This design was run with a modified .lib file in place of the original IHP SG13G2 PDK's. Gate delays, capacitances and power were changed (see the excerpt below), so these are not the results of the original IHP SG13G2. The PDK's .lef, .gds and wire RC files are unchanged.

$ cat src/rtl/oe_ctrl_if.sv
// Switch, fault and output-enable bundle for the analog OE controller.
interface oe_ctrl_if #(
    parameter int CH = 2
);
    logic [CH-1:0] sw;
    logic          fault;
    logic [CH-1:0] oe;
    logic [CH-1:0] sw_db;
    logic [CH-1:0] armed;
    logic [CH-1:0] locked;

    modport master (
        output sw,
        output fault,
        input  oe,
        input  sw_db,
        input  armed,
        input  locked
    );

    modport slave (
        input  sw,
        input  fault,
        output oe,
        output sw_db,
        output armed,
        output locked
    );
endinterface

$ cat src/rtl/oe_ctrl.sv
// Per-channel OE controller: sync, debounce, settle delay, latched fault off.
module oe_ctrl #(
    parameter int CH            = 2,
    parameter int DEBOUNCE_CYC  = 1000,
    parameter int SETTLE_CYC    = 16,
    parameter bit OE_ACTIVE_LOW = 1'b0
) (
    input logic       clk,
    input logic       rst,
    oe_ctrl_if.slave  bus
);
    localparam int DW = $clog2(DEBOUNCE_CYC + 1);
    localparam int SW = (SETTLE_CYC > 1) ? $clog2(SETTLE_CYC) : 1;

    localparam logic [DW-1:0] DB_MAX   = DW'(DEBOUNCE_CYC);
    localparam logic [SW-1:0] SET_LAST =
        SW'((SETTLE_CYC > 0) ? SETTLE_CYC - 1 : 0);

    typedef enum logic [1:0] {
        S_OFF,
        S_ARM,
        S_ON
    } state_t;

    logic [CH-1:0] oe_v;
    logic [CH-1:0] db_v;
    logic [CH-1:0] arm_v;
    logic [CH-1:0] lk_v;

    for (genvar i = 0; i < CH; i++) begin : g_ch
        logic          s1;
        logic          s2;
        logic          db;
        logic [DW-1:0] dcnt;
        state_t        st;
        state_t        st_nx;
        logic [SW-1:0] scnt;
        logic [SW-1:0] scnt_nx;
        logic          lk;
        logic          lk_nx;
        logic          oe_q;
        logic          arm_q;

        always_ff @(posedge clk) begin
            if (rst) begin
                s1 <= 1'b0;
                s2 <= 1'b0;
            end else begin
                s1 <= bus.sw[i];
                s2 <= s1;
            end
        end

        // Counter holds the run length; the flip happens one edge after it
        // has counted a full DEBOUNCE_CYC run, so it must be able to hold it.
        always_ff @(posedge clk) begin
            if (rst) begin
                dcnt <= '0;
                db   <= 1'b0;
            end else if (s2 == db) begin
                dcnt <= '0;
            end else if (dcnt == DB_MAX) begin
                db   <= s2;
                dcnt <= '0;
            end else begin
                dcnt <= dcnt + DW'(1);
            end
        end

        always_comb begin
            st_nx   = st;
            scnt_nx = scnt;
            // Fault latches only while pressed; any debounced release clears.
            lk_nx   = db & (lk | bus.fault);
            unique case (st)
                S_OFF: begin
                    if (db && !bus.fault && !lk) begin
                        st_nx   = (SETTLE_CYC == 0) ? S_ON : S_ARM;
                        scnt_nx = '0;
                    end
                end
                S_ARM: begin
                    if (bus.fault || !db) begin
                        st_nx = S_OFF;
                    end else if (scnt == SET_LAST) begin
                        st_nx = S_ON;
                    end else begin
                        scnt_nx = scnt + SW'(1);
                    end
                end
                S_ON: begin
                    if (bus.fault || !db) begin
                        st_nx = S_OFF;
                    end
                end
                default: st_nx = S_OFF;
            endcase
        end

        always_ff @(posedge clk) begin
            if (rst) begin
                st    <= S_OFF;
                scnt  <= '0;
                lk    <= 1'b0;
                oe_q  <= OE_ACTIVE_LOW;
                arm_q <= 1'b0;
            end else begin
                st    <= st_nx;
                scnt  <= scnt_nx;
                lk    <= lk_nx;
                oe_q  <= (st_nx == S_ON) ^ OE_ACTIVE_LOW;
                arm_q <= (st_nx == S_ARM);
            end
        end

        assign oe_v[i]  = oe_q;
        assign db_v[i]  = db;
        assign arm_v[i] = arm_q;
        assign lk_v[i]  = lk;
    end

    assign bus.oe     = oe_v;
    assign bus.sw_db  = db_v;
    assign bus.armed  = arm_v;
    assign bus.locked = lk_v;
endmodule

$ cat src/flat_wrapper.sv
// flat-port wrapper written by rule: the top's interface ports become plain ports
module oe_ctrl_flat 
#(
    parameter int CH            = 2,
    parameter int DEBOUNCE_CYC  = 1000,
    parameter int SETTLE_CYC    = 16,
    parameter bit OE_ACTIVE_LOW = 1'b0
)
  (clk, rst, bus_sw, bus_fault, bus_oe, bus_sw_db, bus_armed, bus_locked);
  oe_ctrl_if #(.CH(CH)) bus_i ();
  input logic clk;
  input logic rst;
  input wire logic [$bits(bus_i.sw)-1:0] bus_sw;
  input wire logic [$bits(bus_i.fault)-1:0] bus_fault;
  output wire logic [$bits(bus_i.oe)-1:0] bus_oe;
  output wire logic [$bits(bus_i.sw_db)-1:0] bus_sw_db;
  output wire logic [$bits(bus_i.armed)-1:0] bus_armed;
  output wire logic [$bits(bus_i.locked)-1:0] bus_locked;
  assign bus_i.sw = bus_sw;
  assign bus_i.fault = bus_fault;
  assign bus_oe = bus_i.oe;
  assign bus_sw_db = bus_i.sw_db;
  assign bus_armed = bus_i.armed;
  assign bus_locked = bus_i.locked;
  oe_ctrl #(.CH(CH), .DEBOUNCE_CYC(DEBOUNCE_CYC), .SETTLE_CYC(SETTLE_CYC), .OE_ACTIVE_LOW(OE_ACTIVE_LOW)) u_core (.clk(clk), .rst(rst), .bus(bus_i));
endmodule
$ cat config.mk
export PLATFORM = ihp-sg13g2
export DESIGN_NAME = oe_ctrl_flat
export DESIGN_NICKNAME = d
export VERILOG_FILES = /design/src/rtl/oe_ctrl_if.sv /design/src/rtl/oe_ctrl.sv /design/src/flat_wrapper.sv
export SDC_FILE = /design/constraint.sdc
export NUM_CORES = 1
export LEC_CHECK = 0
export BUFFER_PORTS_ARGS = -buffer_cell sg13g2_buf_2
export CORE_UTILIZATION = 58
export CTS_CLUSTER_DIAMETER = 50
export DETAILED_ROUTE_END_ITERATION = 8
export LIB_FILES = /design/modified/sg13g2_stdcell_typ_1p20V_25C.lib
export PLACE_DENSITY = 0.78
export SLEW_MARGIN = 30
export SYNTH_ARGS = -nofsm -noshare
export SYNTH_HDL_FRONTEND = slang
export SYNTH_SLANG_ARGS = --single-unit
$ cat constraint.sdc
create_clock -name clk -period 1.4 [get_ports clk]
set_clock_uncertainty 0.2 [all_clocks]
set_input_delay 0.35 -clock clk [delete_from_list [all_inputs] [get_ports clk]]
set_output_delay 0.35 -clock clk [all_outputs]
set_load 0.01 [all_outputs]
$ cat ihp-sg13g2_excerpts/config.mk
# Excerpt of ihp-sg13g2/config.mk
# The design's config.mk overrides what is set with ?=.
export DONT_USE_CELLS += \
sg13g2_lgcp_1 \
sg13g2_sighold \
sg13g2_slgcp_1 \
sg13g2_dfrbp_2
export MIN_ROUTING_LAYER    ?= Metal2
export MAX_ROUTING_LAYER    ?= Metal5
$ cat ihp-sg13g2_excerpts/tech.lef
# Excerpt of ihp-sg13g2/lef/sg13g2_tech.lef
LAYER Metal1
  TYPE ROUTING ;
  DIRECTION HORIZONTAL ;
  PITCH 0.42 ;
  WIDTH 0.16 ;
END Metal1
LAYER Metal2
  TYPE ROUTING ;
  DIRECTION VERTICAL ;
  PITCH 0.48 ;
  WIDTH 0.20 ;
END Metal2
LAYER Metal3
  TYPE ROUTING ;
  DIRECTION HORIZONTAL ;
  PITCH 0.42 ;
  WIDTH 0.20 ;
END Metal3
LAYER Metal4
  TYPE ROUTING ;
  DIRECTION VERTICAL ;
  PITCH 0.48 ;
  WIDTH 0.20 ;
END Metal4
LAYER Metal5
  TYPE ROUTING ;
  DIRECTION HORIZONTAL ;
  PITCH 0.42 ;
  WIDTH 0.20 ;
END Metal5
# Excerpt of ihp-sg13g2/lef/sg13g2_stdcell.lef
SITE CoreSite
  CLASS CORE ;
  SIZE 0.48 BY 3.78 ;
END CoreSite
$ cat ihp-sg13g2_excerpts/setRC.tcl
# Excerpt of ihp-sg13g2/setRC.tcl
# Resistance in kohm and capacitance in pF, per um of wire. Final timing uses extracted values instead.
set_layer_rc -layer Metal2 -resistance 2.53519E-03 -capacitance 1.69121E-04
set_layer_rc -layer Metal3 -resistance 1.54329E-03 -capacitance 1.82832E-04
set_layer_rc -layer Metal4 -resistance 6.31424E-04 -capacitance 1.66454E-04
set_layer_rc -layer Metal5 -resistance 6.84051E-04 -capacitance 8.57431E-05
set_wire_rc -signal -resistance 2.07259E-03 -capacitance 1.73072E-04
set_wire_rc -clock -resistance 2.48603E-03 -capacitance 1.44812E-04
$ cat ihp-sg13g2_excerpts/modified/cells.lib
/* modified .lib (not the original values) */
/* An excerpt, not the whole library; the values are the modified ones that the flow read. It holds,
   for a selection of cell families, the type with the most total area after synthesis of the first
   run. Some cells of the worst setup path after layout of the first run are included. Delay tables
   are given for some arcs of that path, cut to the rows and columns near its slews and loads. The
   other tables are samples, cut to their first index points. Other cells, attributes and tables are
   omitted. */
/* /design/modified/sg13g2_stdcell_typ_1p20V_25C.lib (modified) */
library (sg13g2_stdcell_typ_1p20V_25C) {
  delay_model : table_lookup;
  capacitive_load_unit (1,pf);
  leakage_power_unit : "1pW";
  time_unit : "1ns";
  voltage_unit : "1V";
  nom_voltage : 1.2;
  power_lut_template (POWER_7x7ds1) {
    variable_1 : input_transition_time;
    variable_2 : total_output_net_capacitance;
  }
  lu_table_template (TIMING_DELAY_7x7ds1) {
    variable_1 : input_net_transition;
    variable_2 : total_output_net_capacitance;
  }
  power_lut_template (passive_POWER_7x1ds1) {
    variable_1 : input_transition_time;
  }
  cell (sg13g2_a221oi_1) {
    area : 14.5152;
    cell_leakage_power : 154.699;
    pin (Y) {
      direction : "output";
      function : "!((A1*A2)+(B1*B2)+C1)";
      timing () {
        related_pin : "A1";
        timing_sense : negative_unate;
        timing_type : combinational;
        cell_rise (TIMING_DELAY_7x7ds1) {
          index_1 ("0.0186, 0.0966, 0.174");
          index_2 ("0.001, 0.0234");
          values ( \
            "0.0950431, 0.273541", \
            "0.120272, 0.300642", \
            "0.137782, 0.32107" \
          );
        }
      }
    }
    pin (A1) {
      direction : "input";
      capacitance : 0.00201725;
    }
    pin (A2) {
      direction : "input";
      capacitance : 0.00204168;
    }
    pin (B1) {
      direction : "input";
      capacitance : 0.00198868;
    }
    pin (B2) {
      direction : "input";
      capacitance : 0.002054;
    }
    pin (C1) {
      direction : "input";
      capacitance : 0.00194201;
    }
  }
  cell (sg13g2_and4_1) {
    area : 14.5152;
    cell_leakage_power : 103.298;
    pin (X) {
      direction : "output";
      function : "(A*B*C*D)";
      timing () {
        related_pin : "D";
        timing_sense : positive_unate;
        timing_type : combinational;
        cell_rise (TIMING_DELAY_7x7ds1) {
          index_1 ("0.0186, 0.0966");
          index_2 ("0.001, 0.0234, 0.039");
          values ( \
            "0.108942, 0.173562, 0.209073", \
            "0.130743, 0.195661, 0.231073" \
          );
        }
      }
    }
    pin (A) {
      direction : "input";
      capacitance : 0.00168254;
    }
    pin (B) {
      direction : "input";
      capacitance : 0.00177201;
    }
    pin (C) {
      direction : "input";
      capacitance : 0.00176874;
    }
    pin (D) {
      direction : "input";
      capacitance : 0.0017744;
    }
  }
  cell (sg13g2_buf_1) {
    area : 7.2576;
    cell_leakage_power : 127.968;
    pin (X) {
      direction : "output";
      function : "A";
    }
    pin (A) {
      direction : "input";
      capacitance : 0.00174281;
    }
  }
  cell (sg13g2_buf_2) {
    area : 9.072;
    pin (X) {
      direction : "output";
      function : "A";
      timing () {
        related_pin : "A";
        timing_sense : positive_unate;
        timing_type : combinational;
        cell_rise (TIMING_DELAY_7x7ds1) {
          index_1 ("0.0966, 0.174");
          index_2 ("0.001, 0.0468, 0.078");
          values ( \
            "0.102859, 0.181195, 0.229284", \
            "0.129506, 0.209472, 0.257634" \
          );
        }
      }
    }
    pin (A) {
      direction : "input";
      capacitance : 0.00201683;
    }
  }
  cell (sg13g2_dfrbpq_1) {
    area : 48.9888;
    cell_leakage_power : 413.518;
    pin (Q) {
      direction : "output";
      function : "IQ";
      timing () {
        related_pin : "CLK";
        timing_sense : non_unate;
        timing_type : rising_edge;
        cell_rise (TIMING_DELAY_7x7ds1) {
          index_1 ("0.0186, 0.0966");
          index_2 ("0.001, 0.0234");
          values ( \
            "0.159438, 0.225987", \
            "0.197761, 0.264896" \
          );
        }
      }
    }
    pin (CLK) {
      direction : "input";
      capacitance : 0.00202187;
      internal_power () {
        rise_power (passive_POWER_7x1ds1) {
          index_1 ("0.0186, 0.0966");
          values ( \
            "0.00961072, 0.00927463" \
          );
        }
      }
    }
    pin (D) {
      direction : "input";
      capacitance : 0.00103632;
    }
    pin (RESET_B) {
      direction : "input";
      capacitance : 0.00371326;
    }
    ff (IQ,IQN) {
      clear : "RESET_B'";
      clocked_on : "CLK";
      next_state : "D";
    }
  }
  cell (sg13g2_inv_1) {
    area : 5.4432;
    cell_leakage_power : 47.8824;
    pin (Y) {
      direction : "output";
      function : "!(A)";
      timing () {
        related_pin : "A";
        timing_sense : negative_unate;
        timing_type : combinational;
        cell_rise (TIMING_DELAY_7x7ds1) {
          index_1 ("0.0186, 0.0966, 0.174");
          index_2 ("0.001, 0.0234");
          values ( \
            "0.0242663, 0.100178", \
            "0.0470034, 0.150307", \
            "0.058362, 0.190015" \
          );
        }
      }
    }
    pin (A) {
      direction : "input";
      capacitance : 0.00217926;
    }
  }
  cell (sg13g2_mux2_1) {
    area : 18.144;
    cell_leakage_power : 201.998;
    pin (X) {
      direction : "output";
      function : "(!S*A0)+(S*A1)";
      timing () {
        related_pin : "A0";
        timing_sense : positive_unate;
        timing_type : combinational;
        cell_rise (TIMING_DELAY_7x7ds1) {
          index_1 ("0.0186, 0.0966");
          index_2 ("0.001, 0.0234");
          values ( \
            "0.093315, 0.176728", \
            "0.135262, 0.219067" \
          );
        }
      }
    }
    pin (A0) {
      direction : "input";
      capacitance : 0.00208541;
    }
    pin (A1) {
      direction : "input";
      capacitance : 0.00216346;
    }
    pin (S) {
      direction : "input";
      capacitance : 0.00378773;
    }
  }
  cell (sg13g2_nand3_1) {
    area : 9.072;
    cell_leakage_power : 114.212;
    pin (Y) {
      direction : "output";
      function : "!(A*B*C)";
      timing () {
        related_pin : "C";
        timing_sense : negative_unate;
        timing_type : combinational;
        cell_rise (TIMING_DELAY_7x7ds1) {
          index_1 ("0.0966, 0.174, 0.3294");
          index_2 ("0.001, 0.0234, 0.039");
          values ( \
            "0.0741043, 0.16751, 0.220854", \
            "0.0951356, 0.210238, 0.268807", \
            "0.123187, 0.277914, 0.350131" \
          );
        }
      }
    }
    pin (A) {
      direction : "input";
      capacitance : 0.00184305;
    }
    pin (B) {
      direction : "input";
      capacitance : 0.00192607;
    }
    pin (C) {
      direction : "input";
      capacitance : 0.00190667;
    }
  }
  cell (sg13g2_nand4_1) {
    area : 10.8864;
    pin (Y) {
      direction : "output";
      function : "!(A*B*C*D)";
      timing () {
        related_pin : "C";
        timing_sense : negative_unate;
        timing_type : combinational;
        cell_fall (TIMING_DELAY_7x7ds1) {
          index_1 ("0.0186, 0.0966, 0.174");
          index_2 ("0.001, 0.0234");
          values ( \
            "0.0950276, 0.308537", \
            "0.125808, 0.344522", \
            "0.147316, 0.375804" \
          );
        }
      }
    }
    pin (A) {
      direction : "input";
      capacitance : 0.00183746;
    }
    pin (B) {
      direction : "input";
      capacitance : 0.00192662;
    }
    pin (C) {
      direction : "input";
      capacitance : 0.0019386;
    }
    pin (D) {
      direction : "input";
      capacitance : 0.00191958;
    }
  }
  cell (sg13g2_nor2_1) {
    area : 7.2576;
    cell_leakage_power : 92.8743;
    pin (Y) {
      direction : "output";
      function : "!(A+B)";
      timing () {
        related_pin : "A";
        timing_sense : negative_unate;
        timing_type : combinational;
        cell_fall (TIMING_DELAY_7x7ds1) {
          index_1 ("0.0186, 0.0966");
          index_2 ("0.001, 0.0234");
          values ( \
            "0.0362117, 0.11039", \
            "0.0740688, 0.177476" \
          );
        }
      }
      internal_power () {
        related_pin : "B";
        rise_power (POWER_7x7ds1) {
          index_1 ("0.0186, 0.0966, 0.174");
          index_2 ("0.001, 0.0234, 0.039");
          values ( \
            "0.00281261, 0.00333868, 0.00334184", \
            "0.00270757, 0.00301975, 0.00306447", \
            "0.0029016, 0.0029919, 0.00301587" \
          );
        }
      }
    }
    pin (A) {
      direction : "input";
      capacitance : 0.00206766;
    }
    pin (B) {
      direction : "input";
      capacitance : 0.00198496;
    }
  }
  cell (sg13g2_o21ai_1) {
    area : 9.072;
    cell_leakage_power : 167.165;
    pin (Y) {
      direction : "output";
      function : "!((A1+A2)*B1)";
      timing () {
        related_pin : "A1";
        timing_sense : negative_unate;
        timing_type : combinational;
        cell_rise (TIMING_DELAY_7x7ds1) {
          index_1 ("0.0186, 0.0966");
          index_2 ("0.001, 0.0234, 0.039");
          values ( \
            "0.0848887, 0.284006, 0.42035", \
            "0.121092, 0.325161, 0.461863" \
          );
        }
      }
    }
    pin (A1) {
      direction : "input";
      capacitance : 0.00262981;
    }
    pin (A2) {
      direction : "input";
      capacitance : 0.00260567;
    }
    pin (B1) {
      direction : "input";
      capacitance : 0.00250351;
    }
  }
  cell (sg13g2_or3_1) {
    area : 12.7008;
    cell_leakage_power : 81.6884;
    pin (X) {
      direction : "output";
      function : "(A+B+C)";
      timing () {
        related_pin : "A";
        timing_sense : positive_unate;
        timing_type : combinational;
        cell_rise (TIMING_DELAY_7x7ds1) {
          index_1 ("0.0186, 0.0966");
          index_2 ("0.001, 0.0234");
          values ( \
            "0.0542274, 0.111045", \
            "0.0885713, 0.145721" \
          );
        }
      }
    }
    pin (A) {
      direction : "input";
      capacitance : 0.00173813;
    }
    pin (B) {
      direction : "input";
      capacitance : 0.00169351;
    }
    pin (C) {
      direction : "input";
      capacitance : 0.00161006;
    }
  }
  cell (sg13g2_tiehi) {
    area : 7.2576;
    cell_leakage_power : 50.5175;
    pin (L_HI) {
      direction : "output";
      function : "1";
    }
  }
  cell (sg13g2_xor2_1) {
    area : 14.5152;
    cell_leakage_power : 170.032;
    pin (X) {
      direction : "output";
      function : "(A^B)";
      timing () {
        related_pin : "A";
        timing_sense : non_unate;
        timing_type : combinational;
        cell_rise (TIMING_DELAY_7x7ds1) {
          index_1 ("0.0186, 0.0966, 0.174");
          index_2 ("0.001, 0.0234");
          values ( \
            "0.0675351, 0.219267", \
            "0.100441, 0.257332", \
            "0.120577, 0.289374" \
          );
        }
      }
      internal_power () {
        related_pin : "B";
        rise_power (POWER_7x7ds1) {
          index_1 ("0.0186, 0.0966");
          index_2 ("0.001, 0.0234");
          values ( \
            "0.00823792, 0.00775252", \
            "0.00743004, 0.00736568" \
          );
        }
      }
    }
    pin (A) {
      direction : "input";
      capacitance : 0.00402169;
    }
    pin (B) {
      direction : "input";
      capacitance : 0.00359493;
    }
  }
}
# results with the modified .lib
The excerpt's cells in the synthesized netlist of the first run
{"lib_cell": "dfrbpq_1", "count": 40, "area_um2": 1959.6}
{"lib_cell": "xor2_1", "count": 16, "area_um2": 232.2}
{"lib_cell": "nor2_1", "count": 27, "area_um2": 196.0}
{"lib_cell": "nand3_1", "count": 15, "area_um2": 136.1}
{"lib_cell": "and4_1", "count": 6, "area_um2": 87.1}
{"lib_cell": "o21ai_1", "count": 8, "area_um2": 72.6}
{"lib_cell": "buf_1", "count": 9, "area_um2": 65.3}
{"lib_cell": "inv_1", "count": 10, "area_um2": 54.4}
{"lib_cell": "nand4_1", "count": 5, "area_um2": 54.4}
{"lib_cell": "a221oi_1", "count": 3, "area_um2": 43.5}
{"lib_cell": "buf_2", "count": 2, "area_um2": 18.1}
{"lib_cell": "mux2_1", "count": 1, "area_um2": 18.1}
{"lib_cell": "or3_1", "count": 1, "area_um2": 12.7}
{"lib_cell": "tiehi", "count": 1, "area_um2": 7.3}
{"lib_cell": "types not in the excerpt (13)", "count": 58, "area_um2": 576.9}
{"lib_cell": "total", "count": 202, "area_um2": 3534.4}

Worst setup path after layout of the first run, arc by arc
With extracted wires. A load is pins plus wire; the timer also models wire resistance, so a delay can differ from the table's value at that load.
{"block": "layout_path_start", "path_kind": "register -> register", "launch_clock_arrival_ns": 0.2297}
{"lib_cell": "dfrbpq_1", "pins": "CLK -> Q", "edge_in_out": "rise -> rise", "wire_delay_in_ns": 0.0000, "input_slew_ns": 0.0400, "fanout": 3, "load_pF": 0.0116, "arc_delay_ns": 0.2016, "t_out_ns": 0.4312}
{"lib_cell": "and4_1", "pins": "D -> X", "edge_in_out": "rise -> rise", "wire_delay_in_ns": 0.0001, "input_slew_ns": 0.0575, "fanout": 2, "load_pF": 0.0058, "arc_delay_ns": 0.1338, "t_out_ns": 0.5652}
{"lib_cell": "nand4_1", "pins": "C -> Y", "edge_in_out": "rise -> fall", "wire_delay_in_ns": 0.0001, "input_slew_ns": 0.0378, "fanout": 3, "load_pF": 0.0113, "arc_delay_ns": 0.2015, "t_out_ns": 0.7667}
{"lib_cell": "nand3_1", "pins": "C -> Y", "edge_in_out": "fall -> rise", "wire_delay_in_ns": 0.0002, "input_slew_ns": 0.1894, "fanout": 3, "load_pF": 0.0124, "arc_delay_ns": 0.1586, "t_out_ns": 0.9255}
{"lib_cell": "buf_2", "pins": "A -> X", "edge_in_out": "rise -> rise", "wire_delay_in_ns": 0.0001, "input_slew_ns": 0.1166, "fanout": 8, "load_pF": 0.0250, "arc_delay_ns": 0.1507, "t_out_ns": 1.0764}
{"lib_cell": "nor2_1", "pins": "A -> Y", "edge_in_out": "rise -> fall", "wire_delay_in_ns": 0.0003, "input_slew_ns": 0.0689, "fanout": 1, "load_pF": 0.0042, "arc_delay_ns": 0.0741, "t_out_ns": 1.1508}
{"block": "layout_capture", "arrival_ns": 1.1509, "required_ns": 1.3080, "slack_ns": 0.1571}

# results with the modified .lib
==> run_results.csv, run 1 <==
group,metric,value,unit
placement,gp_congestion,0.4535,
synthesis,ys_ff_latch,40,
route,drc,0,
final_layout,register_area,1960,um2
grt,grt_usage,5.264,%
cts,cts-resized-gates,0,
critical_path,cp.required,1.31,ns
route,metal2_length,2361,um
sta,period_minus_slack,1.243,ns
final_layout,nNetsFinal,263,
synthesis,synth_top_area_share,55.44,%
floorplanning,rows,20,
grt,grt_max_degree,9,
sta,drv_fanout,0,
cts,cts_buffer_depth,2,
cts,postCtsHoldBufs,0,
final_layout,antenna_cells,0,
synthesis,yosysSeqAreaShare,55.44,%
floorplanning,die_w,113.1,um
cts,clk_pin_slew,0.04,ns
route,wire_per_inst,16.62,um
route,drt_wl_total,4255,um
synthesis,netlist_area,3534,um2
grt,grt_pass1_wl,7452,um
synthesis,yosys.area.top_type,"dfrbpq_1",
placement,hpwlAfterDp,3230,um
floorplanning,initial_core_util,60.12,%
sta,fin_setup_tns,0,ns
sta,max_clock_freq,804.6,MHz
placement,port_buffers,12,
pwr,cellPowerDensity,464.0,nW/um2
synthesis,synth.distinct_cells,27,
final_layout,drive_gt1_share,9.766,%
synthesis,syn_avg_cell_area,17.50,um2
pwr,p_leak,119.4,nW
sta,slew_viol_final,0,
route,initialDrtViolationCount,65,
final_layout,fill_cells,294,
sta,worst_pin_slew,0.1991,ns
grt,antenna_found_initial,0,
sta,fin_crit_sh,88.78,%
route,final_antenna_net_count,0,
critical_path,critPathMaxStageDelay,0.20,ns
critical_path,crit_path_start_kind,"flop",
floorplanning,tapCellCount,0,
cts,htree_num_levels,3,
sta,setup_viol,0,
cts,post_cts.repair.setup_buffers,0,
cts,clk_latency,0.23,ns
route,dr.pass1.iters,4,
floorplanning,die_y,113.1,um
critical_path,crit_path_end_kind,"flop",
final_layout,area_delta_synth_final,12.58,%
route,avgViaCountPerCell,5.266,
critical_path,slowest_stage,"dfrbpq_1",
floorplanning,dieArea,12780,um2
final_layout,final_cell_area,3979,um2
synthesis,ys.flop_type,"dfrbpq_1",
synthesis,ys_warn_count,1,
placement,dpl_cell_area,3848,um2
cts,numCtsBuffers,9,
sta,finalHoldViolations,0,
floorplanning,io_pins,13,
pwr,peakVddDrop,4.643,mV
synthesis,syn_inst,202,
synthesis,ys_top_cells_by_area,"dfrbpq_1 (55%), xor2_1 (6.6%), nor2_1 (5.5%)",
grt,overflow,0,
sta,fin_ws,0.1571,ns
critical_path,crit_chain,"and4_1, nand4_1, nand3_1, buf_2, nor2_1",
route,metal3_wirelength,1868,um
status,status,"complete, no violations",
min_path,hp-class,"reg2reg",
critical_path,worstPathMaxFanout,8,
cts,cts_root_buf,"buf_4",
cts,cts_tree,"done",
placement,pre_cts_ws,0.06565,ns
pwr,p_total,0.001846,W
route,vias,1348,
floorplanning,core,5879,um2
final_layout,multiInputGateArea,1383,um2
sta,max_slew_margin,92.06,%
sta,rsz0062_at_grt,"false",
cts,cts.sinks,40,
job,cap_violations,0,
critical_path,cp_data_arrival_time,1.15,ns
grt,grt_pass1_vias,1393,
route,wl_metal4,25,um
critical_path,crit_type,"reg2reg",
## per-stage QoR
stage / hold WS [ns] / utilization, % / std cells
finish: 0.09138 / 67.69 / 256
global route: 0.08886 / 67.69 / 256
CTS: 0.08692 / 67.69 / 256
detailed placement: 0.07986 / 65.46 / 247
global placement: 0.07699 / 65.46 / 247
floorplan: 0.07434 / - / 241
## critical path, delay by kind of cell, from the launching register on
kind                   cells  cell delay (ns)
AND/OR/NAND/NOR            4             0.56
flip-flops                 1             0.20
buffers and inverters      1             0.15
## synthesized netlist by cell type (all sizes together) (2+ instances only)
cell type and n:
nand4 5, dfrbpq 40, and4 6, nand2 10, nand2b 6, a21oi 3, nor2 30, nor3 4
xor2 16, a221oi 3, inv 10, xnor2 4, a22oi 2, nor2b 13, buf 13, nand3 15
and2 8, o21ai 8
## final cells by class
cell class / count / share of cell area (%)
clock buffers: 9 / 3.283
inverters: 10 / 1.368
multi-input cells: 138 / 34.75
flip-flops and latches: 40 / 49.25
tie cells: 40 / 7.296
repair buffers: 19 / 4.058
## placed cells by master (no fill, tap or decap), drive strengths merged
cell type | netlist | routed
dfrbpq | 40 | 40
tiehi | 1 | 40
nor2 | 30 | 30
buf | 13 | 28
xor2 | 16 | 16
nand3 | 15 | 15
nor2b | 13 | 13
inv | 10 | 10
nand2 | 10 | 10
o21ai | 8 | 8
and2 | 8 | 8
and4 | 6 | 6
nand2b | 6 | 6
nand4 | 5 | 5
xnor2 | 4 | 4
nor3 | 4 | 4
a221oi | 3 | 3
a21oi | 3 | 3
a22oi | 2 | 2
mux2 | 1 | 1
nor4 | 1 | 1
nand3b | 1 | 1
or3 | 1 | 1
a21o | 1 | 1
## worst paths after layout
kind | cells past startpoint | slack (ns) | endpoint | from
max | 5 | 0.16 | u_core.g_ch[1].dcnt[1] | u_core.g_ch[1].dcnt[7]
min | 1 | 0.09 | u_core.g_ch[1].s2 | u_core.g_ch[1].s1
max reg2reg | 5 | 0.16 | u_core.g_ch[1].dcnt[1] | u_core.g_ch[1].dcnt[7]
min reg2reg | 1 | 0.09 | u_core.g_ch[1].s2 | u_core.g_ch[1].s1
## registers in the layout (all words and copies together), names as in the netlist
signal,flops
u_core.g_ch.dcnt,20
u_core.g_ch.scnt,8
u_core.g_ch.arm_q,2
u_core.g_ch.db,2
u_core.g_ch.lk,2
u_core.g_ch.s1,2
u_core.g_ch.s2,2
u_core.g_ch.st,1
u_core.g_ch.oe_q,1
## logic make-up after synthesis
logic type	share of synthesized area [%]
compound gates	5.029
buf+inv	5.236
simple gates	25.36
flops	55.44
xor+xnor	8.214
mux	0.5134
other cells	0.2053
## where the power goes
part	internal, W	switching [W]	total, W
registers	0.00135	0.00000193	0.00135
clock network	0.000267	0.000198	0.000465
logic	0.0000122	0.0000192	0.0000314
total	0.00163	0.000219	0.00185
## per-layer routing
| layer | global-route usage [%] | part of all wire [%] | vias up |
|---|---|---|---|
| Metal4 | 0 | 0.59 | 0 |
| Metal1 | - | - | 765 |
| Metal3 | 8.144 | 44 | 8 |
| Metal5 | 0 | 0 | - |
| Metal2 | 13.55 | 55 | 575 |
No activity file was read; power rests on OpenSTA's default activity.
==> run 2: changes to the inputs <==
==> constraint.sdc (replaced) <==
create_clock -name clk -period 1.2 [get_ports clk]
set_clock_uncertainty 0.2 [all_clocks]
set_input_delay 0.3 -clock clk [delete_from_list [all_inputs] [get_ports clk]]
set_output_delay 0.3 -clock clk [all_outputs]
set_load 0.01 [all_outputs]
# results with the modified .lib
==> run 2 against run 1 <==
First-iteration DRC count fell by 54%. Combinational power rose by 22%. Cell count rose by 4.7%. Die area did not move. Setup slack got worse by 0.091 ns. Critical path depth did not move. Register-to-register slack got worse by 0.09 ns. Count of clock-buffer cells in the layout did not move. Maximum frequency rose by 9.7%. Critical endpoint is now u_core.g_ch[0].db. Largest cell class unchanged.
==> run_results.csv, run 2 (synthesis gave the netlist of run 1 again) <==
group,metric,value,unit
status,status,"complete, no violations",
critical_path,cpLargestDelayFamily,"simple AND/OR/NAND/NOR gates",
critical_path,slowest_stage,"dfrbpq_1",
grt,grt_usage,5.354,%
placement,dp_cells,257,
final_layout,final_common_cell,"tiehi",
grt,overflow,0,
critical_path,cp.required,1.12,ns
sta,max_slew_margin,92.22,%
final_layout,largest_reg_flops,20,
route,vias,1374,
route,wire_per_inst,16.02,um
floorplanning,tapCellCount,0,
grt,grt_max_degree,9,
cts,clk_latency,0.23,ns
critical_path,crit_chain,"nor2b_2, nand4_1, buf_1, mux2_1, and2_1",
cts,cts.sinks,40,
final_layout,area_delta_synth_final,15.61,%
final_layout,top_regs,"u_core.g_ch.dcnt (20), u_core.g_ch.scnt (8)",
pwr,cellPowerDensity,525.5,nW/um2
critical_path,crit_type,"reg2reg",
placement,port_buffers,12,
critical_path,critPathBufInv,1,
critical_path,critPathMaxStageDelay,0.19,ns
floorplanning,core,5879,um2
cts,htree_num_levels,3,
min_path,hp-class,"in2reg",
route,avgViaCountPerCell,5.127,
grt,grt_pass1_vias,1371,
floorplanning,initial_core_util,60.12,%
min_path,hold_path_depth,2,
route,initialDrtViolationCount,30,
grt,grt_pass1_wl,7459,um
sta,setup_viol,0,
final_layout,drive_gt1_share,12.31,%
cts,clk_pin_slew,0.04,ns
floorplanning,die_y,113.1,um
sta,fin_crit_sh,94.46,%
pwr,p_leak,114.6,nW
placement,gp_congestion,0.4533,
placement,hpwlAfterDp,3296,um
final_layout,final_cell_mix,"tiehi (40), dfrbpq_1 (37), nor2_1 (27), xor2_1 (16), buf_2 (16)",
floorplanning,dieArea,12780,um2
cts,cts_root_buf,"buf_4",
route,dr.pass1.iters,4,
pwr,peakVddDrop,3.328,mV
sta,drv_fanout,0,
final_layout,top_register,"u_core.g_ch.dcnt",
cts,cts_tree,"done",
critical_path,crit_path_end_kind,"flop",
grt,antenna_found_initial,0,
critical_path,reg2regPathDepth,5,
critical_path,path_depth,5,
sta,worst_pin_slew,0.1950,ns
sta,period_minus_slack,1.133,ns
route,drt_wl_total,4293,um
cts,numCtsBuffers,9,
critical_path,worstPathMaxFanout,2,
final_layout,antenna_cells,0,
floorplanning,io_pins,13,
sta,slew_viol_final,0,
final_layout,nNetsFinal,275,
critical_path,crit_path_start_kind,"flop",
floorplanning,die_w,113.1,um
final_layout,stdcell_count,268,
sta,max_clock_freq,882.2,MHz
sta,finalHoldViolations,0,
route,drc,0,
route,final_antenna_net_count,0,
critical_path,cp_data_arrival_time,1.06,ns
sta,fin_setup_tns,0,ns
job,cap_violations,0,
floorplanning,rows,20,
cts,cts_buffer_depth,2,
-- run 2: changes by cell type in the layout (fill, tap and decap cells not counted), sizes merged --
cell,previous run,this run
buf,28,40
-- run 2: path summary, 6_finish.rpt --
path                            slack [ns]                    from                end
worst max-delay path                  0.07  u_core.g_ch[0].dcnt[9]  u_core.g_ch[0].db
worst min-delay path                  0.04               bus_sw[0]  u_core.g_ch[0].s1
worst max register to register        0.07  u_core.g_ch[0].dcnt[9]  u_core.g_ch[0].db
worst min register to register        0.09       u_core.g_ch[0].s1  u_core.g_ch[0].s2
-- run 2: layout make-up --
cell class                      instances  area [um2]
Clock buffer                            9       130.6
Fill cell                             281        1793
Inverter                               10       54.43
Multi-Input combinational cell        138        1392
Sequential cell                        40        1965
Tie cell                               40       290.3
Timing Repair Buffer                   31       254.0
-- run 2: per-layer routing --
layer	track usage (%)	vias to the layer above	wire, um
Metal5	0	-	8
Metal4	0	2	32
Metal3	7.942	12	1825
Metal2	14.23	568	2427
Metal1	-	792	-
-- run 2: stage by stage --
| stage | utilization [%] | instance area (um2) | power [W] | hold WS, ns | worst slack, ns |
|---|---|---|---|---|---|
| 2_1_floorplan | - | 3818 | 0.001619 | 0.07434 | 0.07810 |
| 4_1_cts | 68.98 | 4055 | 0.002164 | 0.03649 | 0.02189 |
| 6_report | 69.51 | 4086 | 0.002147 | 0.04482 | 0.06652 |
| 3_5_place_dp | 66.76 | 3925 | 0.001629 | 0.07710 | -0.07858 |
| 5_1_grt | 69.51 | 4086 | 0.002227 | 0.03076 | -0.009401 |
| 3_3_place_gp | 66.76 | 3925 | 0.001628 | 0.07807 | -0.04494 |
-- run 2: where the power goes --
group,switching (W),internal [W]
logic,0.0000227,0.0000155
clock network,0.000222,0.000311
registers,0.00000204,0.00157
-- run 2: worst reg2reg max path, stage by stage, from the launching register on --
cell and delay, ns:
dfrbpq_1 0.19, nor2b_2 0.14, nand4_1 0.16, buf_1 0.12
mux2_1 0.15, and2_1 0.07
-- run 2: repair_timing --
action | CTS | global route
hold buffers | 0 | 0
setup buffers | 0 | 2
endpoints found under the setup margin | 0 | 24
resized for setup | 0 | 6
hold endpoints to repair | 0 | 0
